===== src/rtl/pulse_pacer.sv =====
// rtl/pulse_pacer.sv - event pacer: counts event strobes and issues them as
// one-cycle pulses spaced at least GAP clka cycles apart.
module pulse_pacer #(
   parameter int CNT_W = 4,
   parameter int GAP   = 8
) (
   input  logic             clka,
   input  logic             rst,
   input  logic             evt_in,
   input  logic             en,
   input  logic             flush,
   input  logic             clr_ovf,
   output logic             pulse_out,
   output logic [CNT_W-1:0] pending,
   output logic             busy,
   output logic             overflow
);

   typedef enum logic {S_IDLE, S_GAP} state_t;

   localparam logic [7:0]       GAP_LOAD = 8'(GAP - 1);
   localparam logic [CNT_W-1:0] PEND_MAX = '1;
   localparam logic [CNT_W-1:0] PEND_ONE = CNT_W'(1);

   state_t           state_q;
   logic [7:0]       gap_q;
   logic [CNT_W-1:0] pend_q;
   logic [CNT_W-1:0] pend_d;
   logic             pulse_q;
   logic             ovf_q;
   logic             ovf_d;

   logic gap_done;
   logic issue;
   logic evt_take;

   // Loading GAP-1 and expiring at zero places the next issue slot exactly
   // GAP edges after the previous issue.
   always_comb begin
      gap_done = (state_q == S_GAP) && (gap_q == 8'd0);
      issue    = ((state_q == S_IDLE) || gap_done) && (pend_q != '0)
                 && en && !flush;
      evt_take = evt_in && !flush;
      pend_d   = pend_q;
      ovf_d    = ovf_q;
      if (clr_ovf) begin
         ovf_d = 1'b0;
      end
      if (flush) begin
         pend_d = '0;
      end else if (evt_take && !issue) begin
         if (pend_q == PEND_MAX) begin
            ovf_d = 1'b1;
         end else begin
            pend_d = pend_q + PEND_ONE;
         end
      end else if (issue && !evt_take) begin
         pend_d = pend_q - PEND_ONE;
      end
   end

   always_ff @(posedge clka or negedge rst) begin
      if (!rst) begin
         state_q <= S_IDLE;
         gap_q   <= 8'd0;
         pend_q  <= '0;
         pulse_q <= 1'b0;
         ovf_q   <= 1'b0;
      end else begin
         pend_q  <= pend_d;
         ovf_q   <= ovf_d;
         pulse_q <= issue;
         case (state_q)
            S_IDLE: begin
               if (issue) begin
                  gap_q   <= GAP_LOAD;
                  state_q <= S_GAP;
               end
            end
            S_GAP: begin
               if (gap_done) begin
                  if (issue) begin
                     gap_q <= GAP_LOAD;
                  end else begin
                     state_q <= S_IDLE;
                  end
               end else begin
                  gap_q <= gap_q - 8'd1;
               end
            end
            default: begin
               state_q <= S_IDLE;
               gap_q   <= 8'd0;
            end
         endcase
      end
   end

   assign pulse_out = pulse_q;
   assign pending   = pend_q;
   assign overflow  = ovf_q;
   assign busy      = (pend_q != '0) || (state_q != S_IDLE);

endmodule


===== config.mk =====
export PLATFORM = ihp-sg13g2
export DESIGN_NAME = pulse_pacer
export DESIGN_NICKNAME = d
export VERILOG_FILES = /design/src/rtl/pulse_pacer.sv
export SDC_FILE = /design/constraint.sdc
export NUM_CORES = 1
export LEC_CHECK = 0
export ABC_AREA = 0
export ABC_CLOCK_PERIOD_IN_PS = 2770
export BUFFER_PORTS_ARGS = -buffer_cell sg13g2_buf_2
export CAP_MARGIN = 0
export CORE_MARGIN = 24
export CORE_UTILIZATION = 40
export CTS_BUF_LIST = sg13g2_buf_4 sg13g2_buf_8
export CTS_CLUSTER_SIZE = 8
export DETAILED_ROUTE_END_ITERATION = 8
export GPL_TIMING_DRIVEN = 0
export HOLD_SLACK_MARGIN = 0.05
export PLACE_DENSITY_LB_ADDON = 0.1
export SETUP_SLACK_MARGIN = 0.05
export SYNTH_ARGS = -nofsm -noshare
export SYNTH_HDL_FRONTEND = slang
export SYNTH_SLANG_ARGS = --single-unit

===== constraint.sdc =====
create_clock -name clka -period 2.77 [get_ports clka]
set_clock_uncertainty 0.2 [all_clocks]
set_input_delay 0.1385 -clock clka [delete_from_list [all_inputs] [get_ports clka]]
set_output_delay 0.1385 -clock clka [all_outputs]
set_load 0.01 [all_outputs]

* Word level (Yosys, flattened, before mapping) *
Index checks and enable logic that the tools add are counted.

word-level totals
  flip-flop bits (word level) = 15
  input bits = 6
  logic and storage cells = 41
  output and inout bits = 7

operators by class
  equality and inequality tests = 2
  reductions and logical operators = 16
  bitwise logic cells = 1
  multiplexer cells = 14
  add/subtract/negate cells = 3

operators with widths
  operator               number
  $mux W4                4
  $mux W8                2
  $pmux W8 S2            1
  $logic_not A8 Y1       1
  $sub A8 B1 Y8 const B  1
  $logic_and A1 B1 Y1    7
  $mux W1                6
  $add A4 B1 Y4 const B  1
  $eq A4 B4 Y1 const B   1
  $reduce_bool A4 Y1     1
  $sub A4 B1 Y4 const B  1
  $logic_not A1 Y1       3
  $ne A3 B3 Y1 const B   1
  $reduce_bool A3 Y1     1
  $logic_or A1 B1 Y1     2
  $pmux W1 S2            1
  $reduce_and A2 Y1      1
  $not A1 Y1             1

* Longest topological paths before layout *
Gate-level depths: netlist of run 1.

  depth in word-level cells = 10
  gate-level depth with buffers = 7
  depth with buffers taken out = 5

* Worst setup path after synthesis of run 1 *
Ideal clock, no wire load.

  kind = register -> register
  from = register gap_q[0]
  to = register pend_q[0], in the netlist pending[0]
  data required time = 2444 ps
  cell stages (with the launch flop) = 7
  slack = 1393 ps
  clock period less this slack = 1377 ps
  library setup time = 126 ps
  arrival time = 1051 ps
  path buffers = 1
  cell sequence = dfrbpq_1 > or4_2 > o21ai_1 > buf_4 > nand3b_1 > and3_1 > nor3_2

on the way
  longest elaborated chain between the ends = 10
  elaborated cells on any way between the ends = 14
  those cells by class = 1 x eq/ne; 2 x mux; 11 x reduce/logical

ends and longest elaborated chain
  element                                                               RTL line  RTL
  start: declaration                                                    26        logic [7:0] gap_q;
  start signal: assignment                                              88        gap_q <= gap_q - 8'd1;
  $logic_not A8 Y1 *                                                    40        gap_done = (state_q == S_GAP) && (gap_q == 8'd0);
  $logic_and A1 B1 Y1 *                                                 40
  $logic_or A1 B1 Y1 *                                                  41        issue = ((state_q == S_IDLE) || gap_done) && (pend_q != '0)
  $logic_and A1 B1 Y1 *                                                 41
  $logic_and A1 B1 Y1 * (2 in a row)                                    42        && en && !flush;
  $logic_not A1 Y1                                                      51        end else if (evt_take && !issue) begin
  $logic_and A1 B1 Y1                                                   51
  $ne A3 B3 Y1 (no source line) (tied with other cells)                 n/a
  $reduce_and A2 Y1 (no source line) / $mux W4 (equally long branches)  n/a
  end signal: assignment                                                70        pend_q <= pend_d;
  end: declaration                                                      27        logic [CNT_W-1:0] pend_q;

Every way passes the cells marked *; elsewhere a longest branch is shown, timed or not.
A chain may end at the register's enable or synchronous reset.

* Final worst setup path of run 1 *
  from = register gap_q[0]
  to = register ovf_q, in the netlist overflow

on the way
  longest elaborated chain between the ends = 10

ends and longest elaborated chain
  element                           RTL line  RTL
  $logic_not A8 Y1                  40
  $logic_and A1 B1 Y1               40
  $logic_or A1 B1 Y1                41
  $logic_and A1 B1 Y1               41
  $logic_and A1 B1 Y1 (2 in a row)  42
  $logic_not A1 Y1                  51
  $logic_and A1 B1 Y1               51
  $mux W1                           51
  $mux W1                           49        if (flush) begin
  net ovf_d                         31        logic ovf_d;
  end signal: assignment            71        ovf_q <= ovf_d;
  end: declaration                  30        logic ovf_q;

The timed path passes the listed nets, and every way through them passes these cells.

==> impl_metrics.csv, run 1 <==
group,metric,value,unit
cells_and_area,final_nets,141,
global_routing,antenna_found_initial,0,
sta,rsz0062_at_grt,"no",
cells_and_area,insertedDiodeCount,0,
floorplan,start_util,0.420,
sta,post-route-min-period,1.90,ns
clock_network,cts_buffer_depth,2,
clock_network,clock-root-buffer,"buf_4",
critical_path,crit_top_cell,"o21ai_1",
floorplan,dieHeight,111,µm
sta,drv_slew,0,
detailed_routing,dr.pass1.iters,4,
detailed_routing,num_vias,829,
critical_path,required,2.63,ns
detailed_routing,via_per_inst,6.19,
power_and_ir_drop,pwr-share-comb,0.064,
yosys,netlist_area,1600,µm²
power_and_ir_drop,clkPwrFrac,0.276,
power_and_ir_drop,p_leak,127,nW
floorplan,die_w,111,µm
clock_network,clock_latency,0.18,ns
power_and_ir_drop,p_sw,68.4,µW
global_routing,grt.overflow.total,0,
sta,hold_slack,0.0861,ns
placed_design,hpwl,2320,µm
clock_network,clk_pin_slew,0.04,ns
global_routing,grt_max_degree,9,
outcome,run_status,"completed",
critical_path,cp.arrival,1.77,ns
floorplan,dieArea,12400,µm²
cells_and_area,fin_util,0.498,
power_and_ir_drop,p_int,365,µW
critical_path,crit_slowest_cell,"dlygate4sd3_1",
critical_path,cpPeakStageDelay,0.37,ns
yosys,ys_types,29,
power_and_ir_drop,p_per_area,229,nW/µm²
floorplan,core,3800,µm²
cells_and_area,nFillCells,238,
clock_network,cts_tree,"built",
yosys,syn_area_per_cell,15.1,µm²
critical_path,path_max_fanout,8,
power_and_ir_drop,total_power,433,µW
global_routing,grt_pass1_vias,866,
critical_path,timing_worst_setup_path_type,"reg -> reg",
yosys,synth_comb_area_leader,"simple AND/OR/NAND/NOR gates",
yosys,synth-simple-area-share,0.307,
clock_network,post_cts.repair.setup_buffers,0,
critical_path,path_cells,"or4_2, o21ai_1, buf_4, buf_1, nand2_2, nand3_1, o21ai_1, dlygate4sd3_1",
floorplan,tap-cell-count,0,
clock_network,numCtsBuffers,5,
yosys,yosys-mux-area-fraction,0.0114,
placed_design,post_dp_cell_area,1750,µm²
global_routing,grt_pass1_wl,5230,µm
sta,tightest_slew,0.239,ns
hold_path,min_path_type,"in -> reg",
power_and_ir_drop,sw_frac_of_total,0.158,
yosys,ys_ff_latch,15,
sta,tns,0,ns
cells_and_area,final_area,1890,µm²
sta,setup_violations,0,
clock_network,cts_resized,0,
detailed_routing,first_iter_violations,46,
yosys,synthXorXnorAreaFrac,0,
cells_and_area,drive_above_1_share,0.187,
yosys,synth_fp_nets,112,
yosys,yosys_warnings,1,
sta,timing.fmax,526,MHz
power_and_ir_drop,peakVddDrop,0.00679,V
floorplan,io_pins,13,
global_routing,grt_use_total,0.0383,
detailed_routing,route.detailed.drc,0,
floorplan,num_rows,16,
placed_design,routabilityCongestion,0.462,
yosys,synth-compound-area-share,0.177,
critical_path,start_kind,"register",
power_and_ir_drop,power_frac_seq,0.660,
detailed_routing,ant_nets,0,
detailed_routing,post_drt_wl_per_cell,23.3,µm
yosys,ys_seq_area_frac,0.460,
clock_network,cts.sinks,15,
yosys,synth_cells,106,
sta,hold_viol,0,
sta,min_period_over_period,0.687,
clock_network,cts_htree_levels,2,
critical_path,crit_path_end_kind,"register",
cells_and_area,syn2layout_area_growth,18.5,%
detailed_routing,finalWirelength,3120,µm
placed_design,port-buffer-count,12,
clock_network,ctsHoldBuffers,4,
sta,maxSlewHeadroom,0.905,
sta,drv_fanout,0,
run,drv_cap,0,
==> layer usage <==
layer	vias to the layer above	part of all wire	routed length, µm	track usage
Metal4	0	0.033	102	0.00154
Metal2	359	0.59	1850	0.106
Metal1	443	-	-	-
Metal5	-	0	0	0
Metal3	27	0.38	1170	0.0523
==> area by class of cell <==
class	instances	area, µm²	area share
repair buffers	22	218	0.115
multi-input cells	81	791	0.418
plain buffers	4	38.1	0.0201
inverters	6	32.7	0.0173
clock inverters	1	5.44	0.00288
clock buffers	5	72.6	0.0384
flip-flops and latches	15	735	0.388
==> power by group through the flow <==
stage	Combinational (mW)	Clock [mW]	Sequential [mW]
detailed placement	0.0250	0	0.289
CTS	0.0276	0.121	0.286
global route	0.0307	0.129	0.286
floorplan	0.0118	0	0.290
global placement	0.0225	0	0.290
finish	0.0276	0.119	0.286
==> kinds of logic (layout without fill, tap and decap cells) <==
family                 count (synthesis)  in the layout
muxes                                  1              1
AOI/OAI and AO/OA                     28             28
and+or+nand+nor                       52             52
DFF                                   15             15
buffers and inverters                 10             38
==> synthesized netlist by cell type <==
| cell | instances | share of area |
|---|---|---|
| buf_2 | 1 | 0.0057 |
| buf_4 | 1 | 0.0091 |
| nor2_2 | 1 | 0.0068 |
| nor4_2 | 1 | 0.014 |
| nor4_1 | 3 | 0.020 |
| or4_2 | 2 | 0.020 |
| nand2b_1 | 2 | 0.011 |
| and2_1 | 1 | 0.0057 |
| mux2_1 | 1 | 0.011 |
| a21o_1 | 6 | 0.048 |
| nand3b_1 | 1 | 0.0080 |
| nor2_1 | 8 | 0.036 |
| a22oi_1 | 1 | 0.0068 |
| nand2_2 | 1 | 0.0068 |
| nand4_1 | 2 | 0.014 |
| nor3_1 | 6 | 0.034 |
| inv_1 | 6 | 0.020 |
| buf_1 | 2 | 0.0091 |
| dfrbpq_1 | 15 | 0.46 |
| or2_1 | 1 | 0.0057 |
| nor3_2 | 1 | 0.010 |
| nand2_1 | 14 | 0.064 |
| nor2b_1 | 2 | 0.011 |
| o21ai_1 | 13 | 0.074 |
| and3_1 | 1 | 0.0080 |
| a21oi_1 | 7 | 0.040 |
| nand3_1 | 4 | 0.023 |
| or3_1 | 1 | 0.0080 |
| a221oi_1 | 1 | 0.0091 |
==> worst paths after layout <==
kind | cells after the start | endpoint | slack (ns) | start
worst max-delay path | 8 | overflow | 0.87 | gap_q[0]
worst min-delay path | 5 | pulse_out | 0.09 | en
worst max register to register | 8 | overflow | 0.87 | gap_q[0]
worst min register to register | 2 | gap_q[7] | 0.10 | gap_q[7]
max in group asynchronous | 2 | gap_q[3] | 2.15 | rst
min in group asynchronous | 2 | gap_q[6] | 0.15 | rst
==> state kept, by name, indices dropped and copies added, names as in the netlist <==
register   count
pulse_out      1
gap_q          8
overflow       1
pending        4
state_q        1
==> worst max-delay path, delay by kind of cell, from the launching register on <==
kind / cells / cell delay (ns)
compound gates: 2 / 0.16
buf+inv: 3 / 0.67
flops: 1 / 0.24
simple gates: 3 / 0.51
==> placed cells by master, fill, tap and decap left out, types with 3 or more instances in the layout <==
| cell | count |
|---|---|
| nand3_1 | 4 |
| a21o_1 | 6 |
| buf_4 | 6 |
| nor4_1 | 3 |
| nand2_1 | 14 |
| a21oi_1 | 7 |
| dlygate4sd3_1 | 4 |
| dfrbpq_1 | 15 |
| buf_2 | 13 |
| nor3_1 | 6 |
| nor2_1 | 8 |
| buf_1 | 8 |
| o21ai_1 | 13 |
| inv_1 | 7 |
==> stage by stage <==
| step | setup slack, ns | instances |
|---|---|---|
| 2_1_floorplan | 1.39 | 106 |
| 3_3_place_gp | 1.28 | 118 |
| 3_5_place_dp | 1.07 | 124 |
| 4_1_cts | 0.868 | 134 |
| 5_1_grt | 0.728 | 134 |
| 6_report | 0.868 | 134 |
(Power assumes the default switching activity.)
==> run 2: changes to the inputs <==
--- a/config.mk
+++ b/config.mk
@@ -6,7 +6,7 @@
 export NUM_CORES = 1
 export LEC_CHECK = 0
 export ABC_AREA = 0
-export ABC_CLOCK_PERIOD_IN_PS = 2770
+export ABC_CLOCK_PERIOD_IN_PS = 1600
 export BUFFER_PORTS_ARGS = -buffer_cell sg13g2_buf_2
 export CAP_MARGIN = 0
 export CORE_MARGIN = 24
==> constraint.sdc (replaced) <==
create_clock -name clka -period 1.6 [get_ports clka]
set_clock_uncertainty 0.2 [all_clocks]
set_input_delay 0.08 -clock clka [delete_from_list [all_inputs] [get_ports clka]]
set_output_delay 0.08 -clock clka [all_outputs]
set_load 0.01 [all_outputs]
==> impl_metrics.csv, run 2 (synthesis results as in run 1) <==
group,metric,value,unit
sta,setup_violations,0,
detailed_routing,finalWirelength,3330,µm
clock_network,clock-root-buffer,"buf_4",
cells_and_area,instances_no_fill,149,
detailed_routing,wl_metal4,166,µm
placed_design,hpwl,2320,µm
clock_network,cts_tree,"built",
cells_and_area,drive_above_1_share,0.248,
placed_design,post_dp_cell_area,1750,µm²
power_and_ir_drop,p_sw,121,µW
outcome,run_status,"completed",
placed_design,placedCellCount,124,
power_and_ir_drop,power_frac_seq,0.660,
cells_and_area,syn2layout_area_growth,29.7,%
power_and_ir_drop,p_per_area,364,nW/µm²
sta,timing.fmax,670,MHz
power_and_ir_drop,sw_frac_of_total,0.160,
critical_path,reg2reg_to,"pending[2]",
sta,rsz0062_at_grt,"yes",
critical_path,crit_end,"pending[2]",
clock_network,clk_pin_slew,0.04,ns
floorplan,tap-cell-count,0,
clock_network,cts_htree_levels,2,
cells_and_area,top_register,"gap_q",
power_and_ir_drop,peakVddDrop,0.00424,V
critical_path,r2r_slack,0.11,ns
global_routing,grt_max_degree,9,
floorplan,dieArea,12400,µm²
floorplan,die_w,111,µm
hold_path,min_path_type,"in -> reg",
critical_path,path_buf_inv,3,
clock_network,numCtsBuffers,5,
detailed_routing,dr.pass1.iters,4,
sta,min_period_over_period,0.932,
detailed_routing,first_iter_violations,55,
sta,post-route-min-period,1.49,ns
cells_and_area,insertedDiodeCount,0,
detailed_routing,post_drt_wl_per_cell,22.4,µm
power_and_ir_drop,p_int,633,µW
detailed_routing,via_per_inst,6.05,
critical_path,crit_path_end_kind,"register",
critical_path,start_kind,"register",
cells_and_area,final_nets,156,
power_and_ir_drop,p_leak,118,nW
clock_network,cts_buffer_depth,2,
detailed_routing,top_layer,"Metal4",
sta,tightest_slew,0.244,ns
critical_path,crit_start,"gap_q[2]",
critical_path,cp.arrival,1.36,ns
global_routing,antenna_found_initial,0,
placed_design,port-buffer-count,12,
run,drv_cap,0,
cells_and_area,largest_register_ffs,8,
sta,maxSlewHeadroom,0.903,
global_routing,grt_pass1_vias,856,
sta,hold_slack,0.0554,ns
clock_network,clock_latency,0.18,ns
sta,hold_viol,0,
power_and_ir_drop,clkPwrFrac,0.277,
floorplan,dieHeight,111,µm
critical_path,required,1.47,ns
detailed_routing,ant_nets,0,
global_routing,grt_use_total,0.0381,
floorplan,io_pins,13,
global_routing,grt_pass1_wl,5170,µm
floorplan,core,3800,µm²
critical_path,crit_slowest_cell,"or4_2",
detailed_routing,wl_metal2,1910,µm
floorplan,start_util,0.420,
critical_path,reg2regPathDepth,8,
critical_path,path_depth,8,
critical_path,cpPeakStageDelay,0.27,ns
detailed_routing,metal3WireLength,1260,µm
power_and_ir_drop,pwr-share-comb,0.064,
detailed_routing,route.detailed.drc,0,
sta,drv_fanout,0,
global_routing,grt.overflow.total,0,
critical_path,cp_top_family,"simple AND/OR/NAND/NOR gates",
cells_and_area,final_cell_mix,"buf_1, nand2_1, buf_2, o21ai_1, dfrbpq_1",
sta,drv_slew,0,
clock_network,cts.sinks,15,
critical_path,path_max_fanout,4,
critical_path,timing_worst_setup_path_type,"reg -> reg",
critical_path,path_cells,"or4_2, o21ai_1, buf_4, buf_16, nand3b_1, buf_1, nor2_2, a21o_1",
cells_and_area,final_common_cell,"buf_1",
detailed_routing,num_vias,902,
placed_design,routabilityCongestion,0.462,
critical_path,rr_startpoint,"gap_q[2]",
cells_and_area,final_area,2070,µm²
floorplan,num_rows,16,
==> run 2: what timing repair did <==
| item | in CTS | in global routing |
|---|---|---|
| cloned | 0 | 0 |
| setup buffers | 2 | 15 |
| hold buffers | 3 | 0 |
| pin swaps | 3 | 5 |
| hold endpoints to repair | 5 | 0 |
| resized for setup | 5 | 9 |
| endpoints found under the setup margin | 4 | 4 |
==> run 2: cell type report <==
cell class	instances	area (µm²)
fill	234	1730
clock buffer	5	72.6
buffer	3	30.8
sequential	15	748
multi-input combinational	81	802
inverter	6	32.7
timing repair buffer	38	379
clock inverter	1	5.44
==> run 2: worst min-delay path by stage <==
| stage | from | to | slack, ns | cells after the start |
|---|---|---|---|---|
| after floorplan | flush | pending[1] | -0.07 | 1 |
| after global placement | clr_ovf | overflow | 0.02 | 2 |
| after detailed placement | clr_ovf | overflow | 0.02 | 2 |
| after CTS | rst | gap_q[4] | 0.09 | 2 |
| after global routing | en | state_q | 0.08 | 4 |
| final | en | state_q | 0.06 | 4 |
==> run 2: power by group through the flow <==
stage          Combinational (mW)  Sequential (mW)  Clock (mW)
6_report                   0.0482            0.497       0.209
5_1_grt                    0.0539            0.498       0.226
4_1_cts                    0.0473            0.496       0.209
3_5_place_dp               0.0433            0.500           0
3_3_place_gp               0.0389            0.502           0
2_1_floorplan              0.0204            0.502           0
==> run 2: worst reg2reg max path, stage by stage (launching register included) <==
cell,delay (ns)
dfrbpq_2,0.19
or4_2,0.27
o21ai_1,0.12
buf_4,0.13
buf_16,0.07
nand3b_1,0.15
buf_1,0.12
nor2_2,0.05
a21o_1,0.07
==> run 2: layer usage <==
layer   GRT usage  vias up
Metal1          -      473
Metal2      0.106      397
Metal3     0.0520       32
Metal4    0.00154        0
Metal5          0        -
==> run 2: through the flow <==
stage          utilization  power [mW]     TNS, ns  worst slack [ns]
2_1_floorplan            -       0.523           0             0.223
3_3_place_gp         0.448       0.540           0             0.107
3_5_place_dp         0.460       0.544      -0.300           -0.0999
4_1_cts              0.499       0.752           0            0.0505
5_1_grt              0.544       0.777  -0.0000177        -0.0000177
6_report             0.544       0.754           0             0.108
==> run 3: changes to the inputs <==
--- a/config.mk
+++ b/config.mk
@@ -9,9 +9,10 @@
 export ABC_CLOCK_PERIOD_IN_PS = 1600
 export BUFFER_PORTS_ARGS = -buffer_cell sg13g2_buf_2
 export CAP_MARGIN = 0
+export CELL_PAD_IN_SITES_DETAIL_PLACEMENT = 1
+export CELL_PAD_IN_SITES_GLOBAL_PLACEMENT = 1
 export CORE_MARGIN = 24
 export CORE_UTILIZATION = 40
-export CTS_BUF_LIST = sg13g2_buf_4 sg13g2_buf_8
 export CTS_CLUSTER_SIZE = 8
 export DETAILED_ROUTE_END_ITERATION = 8
 export GPL_TIMING_DRIVEN = 0
==> impl_metrics.csv, run 3 (synthesis results as in run 1) <==
group,metric,value,unit
sta,maxSlewHeadroom,0.904,
critical_path,crit_top_cell,"buf_4",
cells_and_area,insertedDiodeCount,0,
cells_and_area,fin_util,0.519,
critical_path,path_cells,"or4_2, o21ai_1, buf_4, buf_8, nand3b_1, buf_4, and3_1, nor3_2",
clock_network,clk_pin_slew,0.05,ns
clock_network,clock-root-buffer,"buf_2",
detailed_routing,first_iter_violations,81,
cells_and_area,final_cell_mix,"buf_1, buf_2, nand2_1",
critical_path,cp.arrival,1.34,ns
placed_design,port-buffer-count,12,
clock_network,cts_htree_levels,2,
power_and_ir_drop,peakVddDrop,0.00336,V
detailed_routing,num_vias,903,
critical_path,timing_worst_setup_path_type,"reg -> reg",
floorplan,start_util,0.420,
power_and_ir_drop,p_leak,110,nW
clock_network,clock_latency,0.19,ns
detailed_routing,top_layer,"Metal4",
floorplan,num_rows,16,
global_routing,grt_use_total,0.0410,
run,drv_cap,0,
clock_network,cts.sinks,15,
sta,rsz0062_at_grt,"no",
floorplan,core,3800,µm²
clock_network,numCtsBuffers,5,
critical_path,start_kind,"register",
cells_and_area,drive_above_1_share,0.234,
critical_path,path_max_fanout,8,
hold_path,min_path_type,"in -> reg",
cells_and_area,final_nets,152,
critical_path,required,1.46,ns
floorplan,dieHeight,111,µm
critical_path,crit_slowest_cell,"or4_2",
floorplan,io_pins,13,
outcome,run_status,"completed",
sta,timing.fmax,678,MHz
global_routing,grt_max_degree,9,
detailed_routing,metal3WireLength,1400,µm
cells_and_area,syn2layout_area_growth,23.5,%
detailed_routing,route.detailed.drc,0,
floorplan,tap-cell-count,0,
sta,drv_fanout,0,
cells_and_area,largest_register_ffs,8,
global_routing,grt_pass1_wl,5460,µm
sta,hold_slack,0.0845,ns
detailed_routing,via_per_inst,6.23,
sta,setup_violations,0,
global_routing,grt_pass1_vias,858,
global_routing,antenna_found_initial,0,
sta,post-route-min-period,1.48,ns
placed_design,routabilityCongestion,0.481,
clock_network,cts_buffer_depth,2,
detailed_routing,finalWirelength,3550,µm
critical_path,crit_path_end_kind,"register",
critical_path,r2r_slack,0.12,ns
floorplan,die_w,111,µm
detailed_routing,dr.pass1.iters,4,
sta,min_period_over_period,0.922,
sta,hold_viol,0,
detailed_routing,ant_nets,0,
detailed_routing,wl_metal4,58,µm
power_and_ir_drop,total_power,700,µW
clock_network,cts_tree,"built",
placed_design,hpwl,2530,µm
sta,drv_slew,0,
global_routing,grt.overflow.total,0,
detailed_routing,post_drt_wl_per_cell,24.5,µm
critical_path,cpPeakStageDelay,0.27,ns
sta,tightest_slew,0.241,ns
detailed_routing,wl_metal2,2090,µm
power_and_ir_drop,p_per_area,355,nW/µm²
floorplan,dieArea,12400,µm²
cells_and_area,top_register,"gap_q",
-- run 3: changes by cell type in the layout (fill, tap and decap cells not counted), sizes merged --
cell / before / now
buf: 43 / 39
-- run 3: repair_timing --
item	in CTS	in global routing
setup buffers	4	9
endpoints found under the setup margin	4	4
hold buffers	3	0
gates resized for setup	4	6
pin swaps	2	4
endpoints found under the hold margin	5	0
-- run 3: critical path: cells and delay by family, from the launching register on --
| kind | cells | cell delay [ns] |
|---|---|---|
| DFF | 1 | 0.20 |
| buffers and inverters | 3 | 0.30 |
| AOI/OAI and AO/OA | 1 | 0.12 |
| and+or+nand+nor | 4 | 0.54 |
-- run 3: metal layers --
layer,vias up,GRT usage
Metal1,468,-
Metal2,414,0.115
Metal4,0,0
Metal3,21,0.0561
Metal5,-,0
-- run 3: stage by stage --
step | instances | worst slack (ns) | cell area (µm²) | setup TNS (ns)
floorplan | 106 | 0.223 | 1600 | 0
global placement | 118 | 0.0893 | 1710 | 0
detailed placement | 124 | -0.121 | 1750 | -0.338
CTS | 137 | 0.0495 | 1900 | 0
global route | 145 | 0.0796 | 1970 | 0
finish | 145 | 0.125 | 1970 | 0
-- run 3: final timing paths --
| path | startpoint | to | depth (start not counted) |
|---|---|---|---|
| max | gap_q[4] | pending[0] | 8 |
| min | en | pulse_out | 6 |
| max reg2reg | gap_q[4] | pending[0] | 8 |
| min reg2reg | overflow | overflow | 2 |
| max in group asynchronous | rst | gap_q[0] | 3 |
| min in group asynchronous | rst | gap_q[4] | 2 |
-- run 3: final cells by class --
cell class              instances  area, µm²
flip-flops and latches         15        748
clock inverters                 1       5.44
plain buffers                   3       30.8
inverters                       6       32.7
clock buffers                   5       45.4
multi-input cells              81        791
fillers                       266       1830
repair buffers                 34        319
-- run 3: report_power, final --
part / internal (mW) / switching [mW]
Combinational: 0.0217 / 0.0282
Sequential: 0.494 / 0.00153
Clock: 0.0637 / 0.0902
